The PDK used here is IHP SG13G2 with a modified .lib file: the timing, capacitance and power values were changed, while the .lef, .gds and wire RC files are unchanged. All results below are for the modified .lib, and differ from what the original PDK gives.

--- src/rtl/ball_if.sv ---
// Bundle between the ball-movement datapath and its control/render neighbours:
// direction command and tick in, position, contact event and score pulses out.
interface ball_if;
  logic       move_tick;
  logic [3:0] cw_ballMovement;
  logic [9:0] paddle_left_y;
  logic [9:0] paddle_right_y;
  logic [3:0] sw_ballMovement;
  logic [9:0] ball_x;
  logic [9:0] ball_y;
  logic       score_left;
  logic       score_right;
  logic       busy;

  modport master (
    output move_tick, cw_ballMovement, paddle_left_y, paddle_right_y,
    input  sw_ballMovement, ball_x, ball_y, score_left, score_right, busy
  );

  modport slave (
    input  move_tick, cw_ballMovement, paddle_left_y, paddle_right_y,
    output sw_ballMovement, ball_x, ball_y, score_left, score_right, busy
  );
endinterface

--- src/rtl/ball_motion_datapath.sv ---
// Steps the ball once per frame tick, then classifies the resulting contact
// (goal, paddle, wall) into a one-cycle event code for the control FSM.
module ball_motion_datapath #(
  parameter int H_ACTIVE       = 640,
  parameter int V_ACTIVE       = 480,
  parameter int BALL_SIZE      = 8,
  parameter int STEP           = 2,
  parameter int BORDER         = 8,
  parameter int PADDLE_W       = 8,
  parameter int PADDLE_H       = 64,
  parameter int LEFT_PADDLE_X  = 16,
  parameter int RIGHT_PADDLE_X = 616,
  parameter int SERVE_FRAMES   = 60
) (
  input logic clk,
  input logic reset,
  ball_if.slave bus
);

  localparam int CNT_W = $clog2(SERVE_FRAMES + 1);

  localparam logic [10:0] STEP_W = 11'(STEP);
  localparam logic [10:0] BALL_W = 11'(BALL_SIZE);
  localparam logic [10:0] X_MIN  = 11'd0;
  localparam logic [10:0] X_MAX  = 11'(H_ACTIVE - BALL_SIZE);
  localparam logic [10:0] Y_MIN  = 11'(BORDER);
  localparam logic [10:0] Y_MAX  = 11'(V_ACTIVE - BORDER - BALL_SIZE);
  localparam logic [10:0] LPX    = 11'(LEFT_PADDLE_X);
  localparam logic [10:0] RPX    = 11'(RIGHT_PADDLE_X);
  localparam logic [10:0] PW     = 11'(PADDLE_W);
  localparam logic [10:0] PH     = 11'(PADDLE_H);
  localparam logic [9:0]  XC     = 10'((H_ACTIVE - BALL_SIZE) / 2);
  localparam logic [9:0]  YC     = 10'((V_ACTIVE - BALL_SIZE) / 2);
  localparam logic [CNT_W-1:0] SERVE_INIT = CNT_W'(SERVE_FRAMES);

  localparam logic [3:0] CW_UR  = 4'b0100;
  localparam logic [3:0] CW_UL  = 4'b0010;
  localparam logic [3:0] CW_DL  = 4'b0011;
  localparam logic [3:0] CW_DR  = 4'b0001;
  localparam logic [3:0] CW_CTR = 4'b0101;

  localparam logic [3:0] EV_NONE = 4'b0000;
  localparam logic [3:0] EV_RPAD = 4'b0001;
  localparam logic [3:0] EV_LPAD = 4'b0010;
  localparam logic [3:0] EV_TOP  = 4'b0011;
  localparam logic [3:0] EV_BOT  = 4'b0100;
  localparam logic [3:0] EV_GOAL = 4'b0101;

  typedef enum logic [1:0] {IDLE, MOVE, CHECK, SETTLE} state_t;

  state_t state, state_next;

  logic [9:0]       ball_x, ball_y, x_next, y_next;
  logic [CNT_W-1:0] serve_cnt;
  logic [3:0]       sw, ev_code;
  logic             score_left, score_right;
  logic             mv_left, mv_right, mv_up, mv_down, mv_ctr;
  logic             goal_l, goal_r, hit_l, hit_r, hit_top, hit_bot;
  logic [10:0]      x11, y11, pl11, pr11;

  function automatic logic [9:0] sat_inc(input logic [9:0] v, input logic [10:0] hi);
    logic [10:0] s;
    s = {1'b0, v} + STEP_W;
    return (s > hi) ? hi[9:0] : s[9:0];
  endfunction

  function automatic logic [9:0] sat_dec(input logic [9:0] v, input logic [10:0] lo);
    return ({1'b0, v} < lo + STEP_W) ? lo[9:0] : v - STEP_W[9:0];
  endfunction

  always_ff @(posedge clk) begin
    if (reset) state <= IDLE;
    else       state <= state_next;
  end

  // Ticks arriving outside IDLE are dropped, never queued.
  always_comb begin
    state_next = state;
    unique case (state)
      IDLE:    if (bus.move_tick) state_next = MOVE;
      MOVE:    state_next = CHECK;
      CHECK:   state_next = SETTLE;
      SETTLE:  state_next = IDLE;
      default: state_next = IDLE;
    endcase
  end

  always_comb begin
    mv_ctr   = (bus.cw_ballMovement == CW_CTR);
    mv_right = (bus.cw_ballMovement == CW_UR) || (bus.cw_ballMovement == CW_DR);
    mv_left  = (bus.cw_ballMovement == CW_UL) || (bus.cw_ballMovement == CW_DL);
    mv_up    = (bus.cw_ballMovement == CW_UR) || (bus.cw_ballMovement == CW_UL);
    mv_down  = (bus.cw_ballMovement == CW_DL) || (bus.cw_ballMovement == CW_DR);

    x_next = ball_x;
    y_next = ball_y;
    if (mv_ctr) begin
      x_next = XC;
      y_next = YC;
    end else begin
      if (mv_right) x_next = sat_inc(ball_x, X_MAX);
      if (mv_left)  x_next = sat_dec(ball_x, X_MIN);
      if (mv_down)  y_next = sat_inc(ball_y, Y_MAX);
      if (mv_up)    y_next = sat_dec(ball_y, Y_MIN);
    end
  end

  // Contact detection on the freshly stepped position; 11-bit sums cannot wrap.
  always_comb begin
    x11  = {1'b0, ball_x};
    y11  = {1'b0, ball_y};
    pl11 = {1'b0, bus.paddle_left_y};
    pr11 = {1'b0, bus.paddle_right_y};

    goal_l  = mv_left  && (x11 == X_MIN);
    goal_r  = mv_right && (x11 == X_MAX);
    hit_l   = mv_left && (x11 <= LPX + PW) && (x11 + BALL_W > LPX)
              && (y11 + BALL_W > pl11) && (y11 < pl11 + PH);
    hit_r   = mv_right && (x11 + BALL_W >= RPX) && (x11 < RPX + PW)
              && (y11 + BALL_W > pr11) && (y11 < pr11 + PH);
    hit_top = mv_up   && (y11 <= Y_MIN);
    hit_bot = mv_down && (y11 >= Y_MAX);

    ev_code = EV_NONE;
    if (goal_l || goal_r) ev_code = EV_GOAL;
    else if (hit_l)       ev_code = EV_LPAD;
    else if (hit_r)       ev_code = EV_RPAD;
    else if (hit_top)     ev_code = EV_TOP;
    else if (hit_bot)     ev_code = EV_BOT;
  end

  always_ff @(posedge clk) begin
    if (reset) begin
      ball_x      <= XC;
      ball_y      <= YC;
      serve_cnt   <= SERVE_INIT;
      sw          <= EV_NONE;
      score_left  <= 1'b0;
      score_right <= 1'b0;
    end else begin
      unique case (state)
        MOVE: begin
          if (serve_cnt != '0) begin
            serve_cnt <= serve_cnt - 1'b1;
          end else begin
            ball_x <= x_next;
            ball_y <= y_next;
          end
        end
        CHECK: begin
          sw          <= ev_code;
          score_left  <= goal_r;
          score_right <= goal_l;
          if (goal_l || goal_r) begin
            ball_x    <= XC;
            ball_y    <= YC;
            serve_cnt <= SERVE_INIT;
          end
        end
        SETTLE: begin
          sw          <= EV_NONE;
          score_left  <= 1'b0;
          score_right <= 1'b0;
        end
        default: ;
      endcase
    end
  end

  assign bus.ball_x          = ball_x;
  assign bus.ball_y          = ball_y;
  assign bus.sw_ballMovement = sw;
  assign bus.score_left      = score_left;
  assign bus.score_right     = score_right;
  assign bus.busy            = (state != IDLE);

endmodule

--- src/flat_wrapper.sv ---
// flat-port wrapper written by rule: the top's interface ports become plain ports
module ball_motion_datapath_flat 
#(
  parameter int H_ACTIVE       = 640,
  parameter int V_ACTIVE       = 480,
  parameter int BALL_SIZE      = 8,
  parameter int STEP           = 2,
  parameter int BORDER         = 8,
  parameter int PADDLE_W       = 8,
  parameter int PADDLE_H       = 64,
  parameter int LEFT_PADDLE_X  = 16,
  parameter int RIGHT_PADDLE_X = 616,
  parameter int SERVE_FRAMES   = 60
)
  (clk, reset, bus_move_tick, bus_cw_ballMovement, bus_paddle_left_y, bus_paddle_right_y, bus_sw_ballMovement, bus_ball_x, bus_ball_y, bus_score_left, bus_score_right, bus_busy);
  ball_if bus_i ();
  input logic clk;
  input logic reset;
  input wire logic [$bits(bus_i.move_tick)-1:0] bus_move_tick;
  input wire logic [$bits(bus_i.cw_ballMovement)-1:0] bus_cw_ballMovement;
  input wire logic [$bits(bus_i.paddle_left_y)-1:0] bus_paddle_left_y;
  input wire logic [$bits(bus_i.paddle_right_y)-1:0] bus_paddle_right_y;
  output wire logic [$bits(bus_i.sw_ballMovement)-1:0] bus_sw_ballMovement;
  output wire logic [$bits(bus_i.ball_x)-1:0] bus_ball_x;
  output wire logic [$bits(bus_i.ball_y)-1:0] bus_ball_y;
  output wire logic [$bits(bus_i.score_left)-1:0] bus_score_left;
  output wire logic [$bits(bus_i.score_right)-1:0] bus_score_right;
  output wire logic [$bits(bus_i.busy)-1:0] bus_busy;
  assign bus_i.move_tick = bus_move_tick;
  assign bus_i.cw_ballMovement = bus_cw_ballMovement;
  assign bus_i.paddle_left_y = bus_paddle_left_y;
  assign bus_i.paddle_right_y = bus_paddle_right_y;
  assign bus_sw_ballMovement = bus_i.sw_ballMovement;
  assign bus_ball_x = bus_i.ball_x;
  assign bus_ball_y = bus_i.ball_y;
  assign bus_score_left = bus_i.score_left;
  assign bus_score_right = bus_i.score_right;
  assign bus_busy = bus_i.busy;
  ball_motion_datapath #(.H_ACTIVE(H_ACTIVE), .V_ACTIVE(V_ACTIVE), .BALL_SIZE(BALL_SIZE), .STEP(STEP), .BORDER(BORDER), .PADDLE_W(PADDLE_W), .PADDLE_H(PADDLE_H), .LEFT_PADDLE_X(LEFT_PADDLE_X), .RIGHT_PADDLE_X(RIGHT_PADDLE_X), .SERVE_FRAMES(SERVE_FRAMES)) u_core (.clk(clk), .reset(reset), .bus(bus_i));
endmodule
--- config.mk ---
export PLATFORM = ihp-sg13g2
export DESIGN_NAME = ball_motion_datapath_flat
export DESIGN_NICKNAME = d
export VERILOG_FILES = /design/src/rtl/ball_if.sv /design/src/rtl/ball_motion_datapath.sv /design/src/flat_wrapper.sv
export SDC_FILE = /design/constraint.sdc
export NUM_CORES = 1
export LEC_CHECK = 0
export BUFFER_PORTS_ARGS = -buffer_cell sg13g2_buf_4
export CORE_UTILIZATION = 30
export CTS_BUF_LIST = sg13g2_buf_8
export DETAILED_ROUTE_END_ITERATION = 10
export GPL_TIMING_DRIVEN = 0
export LIB_FILES = /design/modified/sg13g2_stdcell_typ_1p20V_25C.lib
export PLACE_DENSITY_LB_ADDON = 0.2
export SYNTH_ARGS = -nofsm -noshare
export SYNTH_HDL_FRONTEND = slang
export SYNTH_SLANG_ARGS = --single-unit
--- constraint.sdc ---
create_clock -name clk -period 2.2 [get_ports clk]
set_clock_uncertainty 0.1 [all_clocks]
set_input_delay 0.11 -clock clk [delete_from_list [all_inputs] [get_ports clk]]
set_output_delay 0.11 -clock clk [all_outputs]
set_load 0.01 [all_outputs]
--- ihp-sg13g2_excerpts/config.mk ---
# From ihp-sg13g2/config.mk (excerpt)
# A value set with ?= is a default, which the design's own settings replace.
export DONT_USE_CELLS += \
sg13g2_lgcp_1 \
sg13g2_sighold \
sg13g2_slgcp_1 \
sg13g2_dfrbp_2
export MIN_ROUTING_LAYER    ?= Metal2
export MAX_ROUTING_LAYER    ?= Metal5
--- ihp-sg13g2_excerpts/tech.lef ---
# From ihp-sg13g2/lef/sg13g2_tech.lef (excerpt)
LAYER Metal2
  TYPE ROUTING ;
  DIRECTION VERTICAL ;
  PITCH 0.48 ;
  WIDTH 0.20 ;
END Metal2
LAYER Metal3
  TYPE ROUTING ;
  DIRECTION HORIZONTAL ;
  PITCH 0.42 ;
  WIDTH 0.20 ;
END Metal3
LAYER Metal4
  TYPE ROUTING ;
  DIRECTION VERTICAL ;
  PITCH 0.48 ;
  WIDTH 0.20 ;
END Metal4
LAYER Metal5
  TYPE ROUTING ;
  DIRECTION HORIZONTAL ;
  PITCH 0.42 ;
  WIDTH 0.20 ;
END Metal5
# From ihp-sg13g2/lef/sg13g2_stdcell.lef (excerpt)
SITE CoreSite
  CLASS CORE ;
  SIZE 0.48 BY 3.78 ;
END CoreSite
--- ihp-sg13g2_excerpts/setRC.tcl ---
# From ihp-sg13g2/setRC.tcl (excerpt)
# kohm/um and pF/um, for estimates until the routed wires are extracted.
set_layer_rc -layer Metal2 -resistance 2.53519E-03 -capacitance 1.69121E-04
set_layer_rc -layer Metal3 -resistance 1.54329E-03 -capacitance 1.82832E-04
set_layer_rc -layer Metal4 -resistance 6.31424E-04 -capacitance 1.66454E-04
set_layer_rc -layer Metal5 -resistance 6.84051E-04 -capacitance 8.57431E-05
set_wire_rc -signal -resistance 2.07259E-03 -capacitance 1.73072E-04
set_wire_rc -clock -resistance 2.48603E-03 -capacitance 1.44812E-04
--- ihp-sg13g2_excerpts/modified/cells.lib ---
/* modified .lib (not the original values) */
/* Excerpt of the modified library that the flow read. It holds, for a selection of cell families,
   the type with the most instances after synthesis. It also covers part of the worst setup path
   after synthesis. Some of that path's arcs have their delay table, with only the index points near
   the path's slews and loads. Of an arc's conditions, only those that set its delay on the path are
   kept. The other tables are samples, cut to their first index points. Other cells, attributes and
   tables are omitted. */
/* /design/modified/sg13g2_stdcell_typ_1p20V_25C.lib (modified) */
library (sg13g2_stdcell_typ_1p20V_25C) {
  delay_model : table_lookup;
  capacitive_load_unit (1,pf);
  leakage_power_unit : "1pW";
  time_unit : "1ns";
  voltage_unit : "1V";
  nom_voltage : 1.2;
  power_lut_template (POWER_7x7ds1) {
    variable_1 : input_transition_time;
    variable_2 : total_output_net_capacitance;
  }
  lu_table_template (TIMING_DELAY_7x7ds1) {
    variable_1 : input_net_transition;
    variable_2 : total_output_net_capacitance;
  }
  power_lut_template (passive_POWER_7x1ds1) {
    variable_1 : input_transition_time;
  }
  cell (sg13g2_a21oi_1) {
    area : 9.072;
    cell_leakage_power : 179.729;
    pin (Y) {
      direction : "output";
      function : "!((A1*A2)+B1)";
      max_capacitance : 0.3;
      internal_power () {
        related_pin : "B1";
        rise_power (POWER_7x7ds1) {
          index_1 ("0.0186, 0.0966, 0.174");
          index_2 ("0.001, 0.0234, 0.039");
          values ( \
            "0.00273393, 0.0032794, 0.00322908", \
            "0.00266146, 0.00297601, 0.00303457", \
            "0.0028492, 0.00288269, 0.00295523" \
          );
        }
      }
    }
    pin (A1) {
      direction : "input";
      capacitance : 0.00319476;
    }
    pin (A2) {
      direction : "input";
      capacitance : 0.00323246;
    }
    pin (B1) {
      direction : "input";
      capacitance : 0.00305099;
    }
  }
  cell (sg13g2_a221oi_1) {
    area : 14.5152;
    pin (Y) {
      direction : "output";
      function : "!((A1*A2)+(B1*B2)+C1)";
      max_capacitance : 0.3;
      timing () {
        related_pin : "A1";
        timing_sense : negative_unate;
        timing_type : combinational;
        when : "(A2 * B1 * !B2 * !C1)";
        cell_rise (TIMING_DELAY_7x7ds1) {
          index_1 ("0.0186, 0.0966");
          index_2 ("0.001, 0.0234");
          values ( \
            "0.115333, 0.331938", \
            "0.145948, 0.364824" \
          );
        }
      }
    }
    pin (A1) {
      direction : "input";
      capacitance : 0.00314454;
    }
    pin (A2) {
      direction : "input";
      capacitance : 0.00318262;
    }
    pin (B1) {
      direction : "input";
      capacitance : 0.0031;
    }
    pin (B2) {
      direction : "input";
      capacitance : 0.00320183;
    }
    pin (C1) {
      direction : "input";
      capacitance : 0.00302725;
    }
  }
  cell (sg13g2_and2_1) {
    area : 9.072;
    cell_leakage_power : 225.68;
    pin (X) {
      direction : "output";
      function : "(A*B)";
      max_capacitance : 0.3;
      timing () {
        related_pin : "A";
        timing_sense : positive_unate;
        timing_type : combinational;
        cell_rise (TIMING_DELAY_7x7ds1) {
          index_1 ("0.0186, 0.0966, 0.174");
          index_2 ("0.001, 0.0234, 0.039");
          values ( \
            "0.0709383, 0.144538, 0.1913", \
            "0.105381, 0.180022, 0.226703", \
            "0.127984, 0.203509, 0.250431" \
          );
        }
      }
    }
    pin (A) {
      direction : "input";
      capacitance : 0.00203405;
    }
    pin (B) {
      direction : "input";
      capacitance : 0.0020289;
    }
  }
  cell (sg13g2_buf_1) {
    area : 7.2576;
    cell_leakage_power : 303.372;
    pin (X) {
      direction : "output";
      function : "A";
      max_capacitance : 0.3;
    }
    pin (A) {
      direction : "input";
      capacitance : 0.00224076;
    }
  }
  cell (sg13g2_buf_4) {
    area : 14.5152;
    pin (X) {
      direction : "output";
      function : "A";
      max_capacitance : 1.2;
      timing () {
        related_pin : "A";
        timing_sense : positive_unate;
        timing_type : combinational;
        cell_fall (TIMING_DELAY_7x7ds1) {
          index_1 ("0.0186, 0.0966");
          index_2 ("0.001, 0.0936, 0.156");
          values ( \
            "0.0586979, 0.119047, 0.152335", \
            "0.0938544, 0.155152, 0.188587" \
          );
        }
      }
    }
    pin (A) {
      direction : "input";
      capacitance : 0.00366513;
    }
  }
  cell (sg13g2_dfrbpq_1) {
    area : 48.9888;
    cell_leakage_power : 1209.92;
    pin (Q) {
      direction : "output";
      function : "IQ";
      max_capacitance : 0.3;
      timing () {
        related_pin : "CLK";
        timing_sense : non_unate;
        timing_type : rising_edge;
        cell_fall (TIMING_DELAY_7x7ds1) {
          index_1 ("0.0186, 0.0966");
          index_2 ("0.001, 0.0234, 0.039");
          values ( \
            "0.194399, 0.263489, 0.307101", \
            "0.241786, 0.311035, 0.35482" \
          );
        }
      }
    }
    pin (CLK) {
      direction : "input";
      capacitance : 0.00282507;
      internal_power () {
        rise_power (passive_POWER_7x1ds1) {
          index_1 ("0.0186, 0.0966");
          values ( \
            "0.00916884, 0.00884821" \
          );
        }
      }
    }
    pin (D) {
      direction : "input";
      capacitance : 0.00144801;
    }
    pin (RESET_B) {
      direction : "input";
      capacitance : 0.00518839;
    }
    ff (IQ,IQN) {
      clear : "RESET_B'";
      clocked_on : "CLK";
      next_state : "D";
    }
  }
  cell (sg13g2_inv_1) {
    area : 5.4432;
    cell_leakage_power : 129.157;
    pin (Y) {
      direction : "output";
      function : "!(A)";
      max_capacitance : 0.3;
      timing () {
        related_pin : "A";
        timing_sense : negative_unate;
        timing_type : combinational;
        cell_rise (TIMING_DELAY_7x7ds1) {
          index_1 ("0.0186, 0.0966, 0.174");
          index_2 ("0.001, 0.0234");
          values ( \
            "0.0292019, 0.120554", \
            "0.0565634, 0.180878", \
            "0.0702322, 0.228663" \
          );
        }
      }
    }
    pin (A) {
      direction : "input";
      capacitance : 0.00289612;
    }
  }
  cell (sg13g2_mux2_1) {
    area : 18.144;
    cell_leakage_power : 507.458;
    pin (X) {
      direction : "output";
      function : "(!S*A0)+(S*A1)";
      max_capacitance : 0.3;
      timing () {
        related_pin : "A0";
        timing_sense : positive_unate;
        timing_type : combinational;
        cell_rise (TIMING_DELAY_7x7ds1) {
          index_1 ("0.0186, 0.0966, 0.174");
          index_2 ("0.001, 0.0234");
          values ( \
            "0.0629876, 0.119291", \
            "0.0913016, 0.14787", \
            "0.110569, 0.16785" \
          );
        }
      }
    }
    pin (A0) {
      direction : "input";
      capacitance : 0.00286397;
    }
    pin (A1) {
      direction : "input";
      capacitance : 0.00297115;
    }
    pin (S) {
      direction : "input";
      capacitance : 0.00520182;
    }
  }
  cell (sg13g2_nand2_1) {
    area : 7.2576;
    cell_leakage_power : 190.927;
    pin (Y) {
      direction : "output";
      function : "!(A*B)";
      max_capacitance : 0.3;
    }
    pin (A) {
      direction : "input";
      capacitance : 0.00268391;
    }
    pin (B) {
      direction : "input";
      capacitance : 0.00276965;
    }
  }
  cell (sg13g2_nand2_2) {
    area : 10.8864;
    pin (Y) {
      direction : "output";
      function : "!(A*B)";
      max_capacitance : 0.6;
      timing () {
        related_pin : "A";
        timing_sense : negative_unate;
        timing_type : combinational;
        cell_rise (TIMING_DELAY_7x7ds1) {
          index_1 ("0.0186, 0.0966, 0.174");
          index_2 ("0.001, 0.0468");
          values ( \
            "0.0235115, 0.0996971", \
            "0.0448177, 0.148755", \
            "0.0551124, 0.187407" \
          );
        }
      }
    }
    pin (A) {
      direction : "input";
      capacitance : 0.00520021;
    }
    pin (B) {
      direction : "input";
      capacitance : 0.00531321;
    }
  }
  cell (sg13g2_nor2_1) {
    area : 7.2576;
    cell_leakage_power : 208.967;
    pin (Y) {
      direction : "output";
      function : "!(A+B)";
      max_capacitance : 0.3;
    }
    pin (A) {
      direction : "input";
      capacitance : 0.00276702;
    }
    pin (B) {
      direction : "input";
      capacitance : 0.00265634;
    }
  }
  cell (sg13g2_nor4_2) {
    area : 21.7728;
    pin (Y) {
      direction : "output";
      function : "!(A+B+C+D)";
      max_capacitance : 0.6;
      timing () {
        related_pin : "D";
        timing_sense : negative_unate;
        timing_type : combinational;
        cell_rise (TIMING_DELAY_7x7ds1) {
          index_1 ("0.0186, 0.0966");
          index_2 ("0.001, 0.0468, 0.078");
          values ( \
            "0.0641339, 0.350111, 0.540364", \
            "0.0891333, 0.376497, 0.567485" \
          );
        }
      }
    }
    pin (A) {
      direction : "input";
      capacitance : 0.00524058;
    }
    pin (B) {
      direction : "input";
      capacitance : 0.00520262;
    }
    pin (C) {
      direction : "input";
      capacitance : 0.00516157;
    }
    pin (D) {
      direction : "input";
      capacitance : 0.00503591;
    }
  }
  cell (sg13g2_o21ai_1) {
    area : 9.072;
    cell_leakage_power : 262.145;
    pin (Y) {
      direction : "output";
      function : "!((A1+A2)*B1)";
      max_capacitance : 0.3;
      timing () {
        related_pin : "A2";
        timing_sense : negative_unate;
        timing_type : combinational;
        cell_fall (TIMING_DELAY_7x7ds1) {
          index_1 ("0.0186, 0.0966, 0.174");
          index_2 ("0.001, 0.0234");
          values ( \
            "0.0401088, 0.136346", \
            "0.0638169, 0.172116", \
            "0.0767767, 0.201605" \
          );
        }
      }
      internal_power () {
        related_pin : "B1";
        rise_power (POWER_7x7ds1) {
          index_1 ("0.0186, 0.0966");
          index_2 ("0.001, 0.0234");
          values ( \
            "0.00224398, 0.00292447", \
            "0.00204077, 0.00261173" \
          );
        }
      }
    }
    pin (A1) {
      direction : "input";
      capacitance : 0.00354013;
    }
    pin (A2) {
      direction : "input";
      capacitance : 0.00350763;
    }
    pin (B1) {
      direction : "input";
      capacitance : 0.00337011;
    }
  }
  cell (sg13g2_or2_1) {
    area : 9.072;
    cell_leakage_power : 216.003;
    pin (X) {
      direction : "output";
      function : "(A+B)";
      max_capacitance : 0.3;
    }
    pin (A) {
      direction : "input";
      capacitance : 0.0025675;
    }
    pin (B) {
      direction : "input";
      capacitance : 0.002389;
    }
  }
  cell (sg13g2_or4_1) {
    area : 14.5152;
    pin (X) {
      direction : "output";
      function : "(A+B+C+D)";
      max_capacitance : 0.3;
      timing () {
        related_pin : "C";
        timing_sense : positive_unate;
        timing_type : combinational;
        cell_fall (TIMING_DELAY_7x7ds1) {
          index_1 ("0.0186, 0.0966");
          index_2 ("0.001, 0.0234");
          values ( \
            "0.199486, 0.303452", \
            "0.230238, 0.334972" \
          );
        }
      }
    }
    pin (A) {
      direction : "input";
      capacitance : 0.00269136;
    }
    pin (B) {
      direction : "input";
      capacitance : 0.00259704;
    }
    pin (C) {
      direction : "input";
      capacitance : 0.00256297;
    }
    pin (D) {
      direction : "input";
      capacitance : 0.00247758;
    }
  }
  cell (sg13g2_tiehi) {
    area : 7.2576;
    cell_leakage_power : 105.1;
    pin (L_HI) {
      direction : "output";
      function : "1";
    }
  }
  cell (sg13g2_xnor2_1) {
    area : 14.5152;
    cell_leakage_power : 516.133;
    pin (Y) {
      direction : "output";
      function : "!(A^B)";
      max_capacitance : 0.3;
      timing () {
        related_pin : "A";
        timing_sense : non_unate;
        timing_type : combinational;
        cell_rise (TIMING_DELAY_7x7ds1) {
          index_1 ("0.0186, 0.0966, 0.174");
          index_2 ("0.001, 0.0234");
          values ( \
            "0.0761545, 0.260981", \
            "0.114713, 0.306016", \
            "0.138666, 0.344914" \
          );
        }
      }
    }
    pin (A) {
      direction : "input";
      capacitance : 0.00460987;
    }
    pin (B) {
      direction : "input";
      capacitance : 0.00417241;
    }
  }
}
Results with the modified .lib:
Cells and area after synthesis, for the excerpt's cell types --
Instances and area:
- o21ai_1 | count 73, area 662.3 µm²
- a21oi_1 | count 50, area 453.6 µm²
- nand2_1 | count 42, area 304.8 µm²
- nor2_1 | count 40, area 290.3 µm²
- dfrbpq_1 | count 31, area 1518.7 µm²
- buf_1 | count 30, area 217.7 µm²
- inv_1 | count 26, area 141.5 µm²
- and2_1 | count 16, area 145.2 µm²
- a221oi_1 | count 15, area 217.7 µm²
- xnor2_1 | count 14, area 203.2 µm²
- or2_1 | count 8, area 72.6 µm²
- mux2_1 | count 4, area 72.6 µm²
- buf_4 | count 4, area 58.1 µm²
- nor4_2 | count 2, area 43.5 µm²
- or4_1 | count 1, area 14.5 µm²
- nand2_2 | count 1, area 10.9 µm²
- tiehi | count 1, area 7.3 µm²
- other types (26) | count 210, area 2454.2 µm²
- all cells | count 568, area 6888.6 µm²

Cell delays on the worst setup path before layout --
OpenSTA, ideal clock, no wires.
Start of the path: kind register to register, clock arrival at the launching flip-flop 0.0000 ns
Arcs:
- dfrbpq_1 | pins CLK->Q, edge in and out rise->fall, input slew 0.0000 ns, fanout 2, load 0.0266 pF, arc delay 0.2611 ns, arrival at the output 0.2611 ns
- buf_16 | pins A->X, edge in and out fall->fall, input slew 0.1111 ns, fanout 7, load 0.0192 pF, arc delay 0.1016 ns, arrival at the output 0.3627 ns
- or4_1 | pins C->X, edge in and out fall->fall, input slew 0.0216 ns, fanout 1, load 0.0035 pF, arc delay 0.2123 ns, arrival at the output 0.5750 ns
- buf_4 | pins A->X, edge in and out fall->fall, input slew 0.0526 ns, fanout 5, load 0.0164 pF, arc delay 0.0841 ns, arrival at the output 0.6591 ns
- nor4_2 | pins D->Y, edge in and out fall->rise, input slew 0.0269 ns, fanout 4, load 0.0118 pF, arc delay 0.1341 ns, arrival at the output 0.7932 ns
- a22oi_1 | pins B2->Y, edge in and out rise->fall, input slew 0.1659 ns, fanout 2, load 0.0049 pF, arc delay 0.1027 ns, arrival at the output 0.8959 ns
- nand2b_2 | pins A_N->Y, edge in and out fall->fall, input slew 0.0891 ns, fanout 4, load 0.0131 pF, arc delay 0.1681 ns, arrival at the output 1.0640 ns
- nand2_2 | pins A->Y, edge in and out fall->rise, input slew 0.0718 ns, fanout 1, load 0.0086 pF, arc delay 0.0539 ns, arrival at the output 1.1179 ns
- buf_8 | pins A->X, edge in and out rise->rise, input slew 0.0717 ns, fanout 9, load 0.0340 pF, arc delay 0.0890 ns, arrival at the output 1.2068 ns
- nand3_1 | pins B->Y, edge in and out rise->fall, input slew 0.0306 ns, fanout 1, load 0.0032 pF, arc delay 0.0811 ns, arrival at the output 1.2880 ns
- a221oi_1 | pins A1->Y, edge in and out fall->rise, input slew 0.0627 ns, fanout 1, load 0.0037 pF, arc delay 0.1589 ns, arrival at the output 1.4469 ns
- o21ai_1 | pins A2->Y, edge in and out rise->fall, input slew 0.1264 ns, fanout 1, load 0.0015 pF, arc delay 0.0712 ns, arrival at the output 1.5181 ns
At the end point: arrival 1.5181 ns, data required time 1.9416 ns, setup slack 0.4236 ns

Results with the modified .lib:
==> flow_summary.json <==
{
  "numPortBuffers": 39,
  "grt_pass1_wl_mm": 28.3,
  "intPower_mw": 1.08,
  "rsz0062_at_grt": "no",
  "ys_seq_elements": 31,
  "ys.flop_type": "dfrbpq_1",
  "cts_tree": "done",
  "grt_pass1_vias": 4368,
  "clock_path_buffers": 2,
  "clkLatencyLatePin_ns": 0.16,
  "cts_sinks": 31,
  "n_antenna_cell": 0,
  "crit_buf_inv": 6,
  "startpoint_type": "flop",
  "gp_routability_congestion": 0.486,
  "wl_per_cell_um": 26.1,
  "worstPathRequired_ns": 2.09,
  "yosysWarningCount": 1,
  "antenna_found_initial": 0,
  "p_leak_nw": 1700,
  "htreeDepth": 3,
  "drtAntennaViolNets": 0,
  "drive_gt1_frac": 0.153,
  "finalPower_mw": 1.38,
  "ioPinCount": 54,
  "synth_area_leaders": "dfrbpq_1, o21ai_1, a21oi_1, nand2_1, nor2_1",
  "wl_metal2_mm": 9.11,
  "worstPathMaxFanout": 8,
  "critical_path.top_delay_family": "simple AND/OR/NAND/NOR gates",
  "p_seq_frac": 0.451,
  "die-area_mm2": 0.0348,
  "core_mm2": 0.0223,
  "ir_drop_uv": 3840,
  "slowest_stage": "dfrbpq_1",
  "p_clk_frac": 0.391,
  "pwr-share-comb": 0.158,
  "fin_hold_ws_ns": 0.0400,
  "grt.overflow.total": 0,
  "clk_pin_slew_worst_paths_ns": 0.02,
  "synth_top_area_share": 0.220,
  "maxCapViolations": 0,
  "taps": 0,
  "fmax_ghz": 0.477,
  "area_growth_pct": 20.1,
  "grt.total_usage": 0.0707,
  "cpMostUsedCell": "buf_4",
  "topRoutingLayerUsed": "Metal4",
  "vias": 4326,
  "grt_max_degree": 9,
  "drt_pass1_iterations": 4,
  "switching_share": 0.219,
  "synth_area_mm2": 0.00689,
  "wl_metal3_mm": 8.21,
  "initial_core_util": 0.309,
  "crit_arrival_ns": 1.99,
  "setup_viol": 0,
  "min_period_ns": 2.10,
  "dp.cells": 669,
  "syn_inst": 568,
  "vias_per_cell": 6.23,
  "drt_iter0_drc": 298,
  "fillCellCount": 1531,
  "hp-class": "primary input to flop",
  "yosysSeqAreaShare": 0.220,
  "drc_errors": 0,
  "end_kind": "flop",
  "cts_hold_buffers": 0,
  "status": "complete, no violations",
  "drv_fanout": 0,
  "root_buffer": "buf_8",
  "yosysUniqueCellTypes": 43,
  "slowest_delay_ns": 0.26,
  "die_y_um": 187,
  "synth.avg_cell_area_um2": 12.1,
  "finalMaxSlewViolations": 0,
  "wl_mm": 18.1,
  "powerDensity_mw_per_mm2": 167,
  "relSlewSlack": 0.858,
  "path_cells": "buf_16 > or4_1 > buf_4 > nor4_2 > a22oi_1 > nand2b_2 > nand2_2 > buf_8 > buf_4 > buf_8 > buf_4 > o21ai_1 > a21oi_1 > o21ai_1",
  "fin_nets": 722,
  "hold_viol_final": 0,
  "worstMarginPinSlew_ns": 0.357,
  "fp.dieW_um": 187,
  "rows": 39,
  "post_layout_nonfiller_instances": 694,
  "most-common-layout-cells": "o21ai_1, buf_1, a21oi_1",
  "period_share": 0.953,
  "p_switching_uw": 302,
  "cts_buffers": 9,
  "wl_metal4_um": 760,
  "critical_path_class": "flop to flop",
  "synth_area_leader_cell": "dfrbpq_1",
  "layout_commonest_cell": "o21ai_1",
  "dp_hpwl_mm": 14.6
}
-- worst min-delay path, stage by stage --
cell and delay (ns):
buf_4 0.05, nor2_1 0.05, nor3_1 0.04
-- layout make-up --
cell class                 instances  area (um^2)  share of cell area
sequential                        31         1520               0.184
tie                               34          247              0.0298
clock inverter                     1         5.44            0.000658
buffer                            61          787              0.0951
inverter                          27          151              0.0182
timing repair buffer              84          922               0.111
clock buffer                       9          212              0.0256
multi-input combinational        447         4430               0.536
-- worst paths after layout --
check / startpoint / end / slack [ns] / cells after the start
setup reg to reg: u_core.bus.ball_x[3]$_SDFFE_PP1P_ / u_core.bus.ball_y[7]$_SDFFE_PP1P_ / 0.10 / 14
hold / removal: bus_move_tick / u_core.state[0]$_SDFFE_PP0P_ / 0.04 / 3
hold reg to reg: u_core.bus.score_left$_SDFFE_PP0P_ / u_core.bus.score_left$_SDFFE_PP0P_ / 0.29 / 2
setup / recovery: u_core.bus.ball_x[3]$_SDFFE_PP1P_ / u_core.bus.ball_y[7]$_SDFFE_PP1P_ / 0.10 / 14
-- repair_timing --
action                                  4_1_cts  5_1_grt
gates resized for setup                       4        9
setup buffers                                 5       10
pin swaps                                     3        6
endpoints found under the setup margin       14       12
-- per-layer routing --
layer	vias to the layer above	global-route usage
Metal1	2230	-
Metal2	1966	0.171
Metal3	130	0.116
Metal4	0	0.00245
Metal5	-	0
-- synth_stat cells, drive strengths merged (3+ instances only) --
cell    instances
or3             3
a22oi          17
and3           12
and2           16
buf            60
a221oi         15
xnor2          14
nand4          11
a21oi          50
inv            27
or2             9
o21ai          73
dfrbpq         31
a21o           13
nor2b          19
nor4           11
and4           10
nand3          21
nand2b         32
nand2          43
nand3b          4
mux2            4
nor2           41
nor3           26
-- metrics by stage --
stage          TNS, ns  area (um^2)   util  setup slack [ns]
2_1_floorplan        0         7120      -             0.424
3_3_place_gp         0         7690  0.345             0.165
3_5_place_dp     -3.74         7910  0.355            -0.464
4_1_cts              0         8170  0.367           0.00179
5_1_grt              0         8280  0.371           0.00116
6_report             0         8280  0.371             0.103
-- state kept, by name, summed over array words and instances, names as in the netlist --
signal	flops
u_core.bus.ball_x	9
u_core.bus.ball_y	9
u_core.serve_cnt	6
u_core.bus.sw_ballMovement	3
u_core.state	2
u_core.bus.score_left	1
u_core.bus.score_right	1
-- power by group through the flow --
stage / logic [mW] / clock network, mW / registers, mW
after floorplan: 0.145 / 0 / 0.625
after global placement: 0.205 / 0 / 0.626
after detailed placement: 0.214 / 0 / 0.626
after CTS: 0.216 / 0.553 / 0.622
after global routing: 0.242 / 0.580 / 0.623
final: 0.218 / 0.539 / 0.622
-- kinds of logic after synthesis --
kind of cell,Yosys count,synth area share
mux,4,0.0105
flops,31,0.220
compound gates,168,0.244
buf+inv,88,0.136
simple gates,259,0.353
xor+xnor,16,0.0337
other cells,2,0.00211
Note: power is estimated with default switching activity, not from simulation.
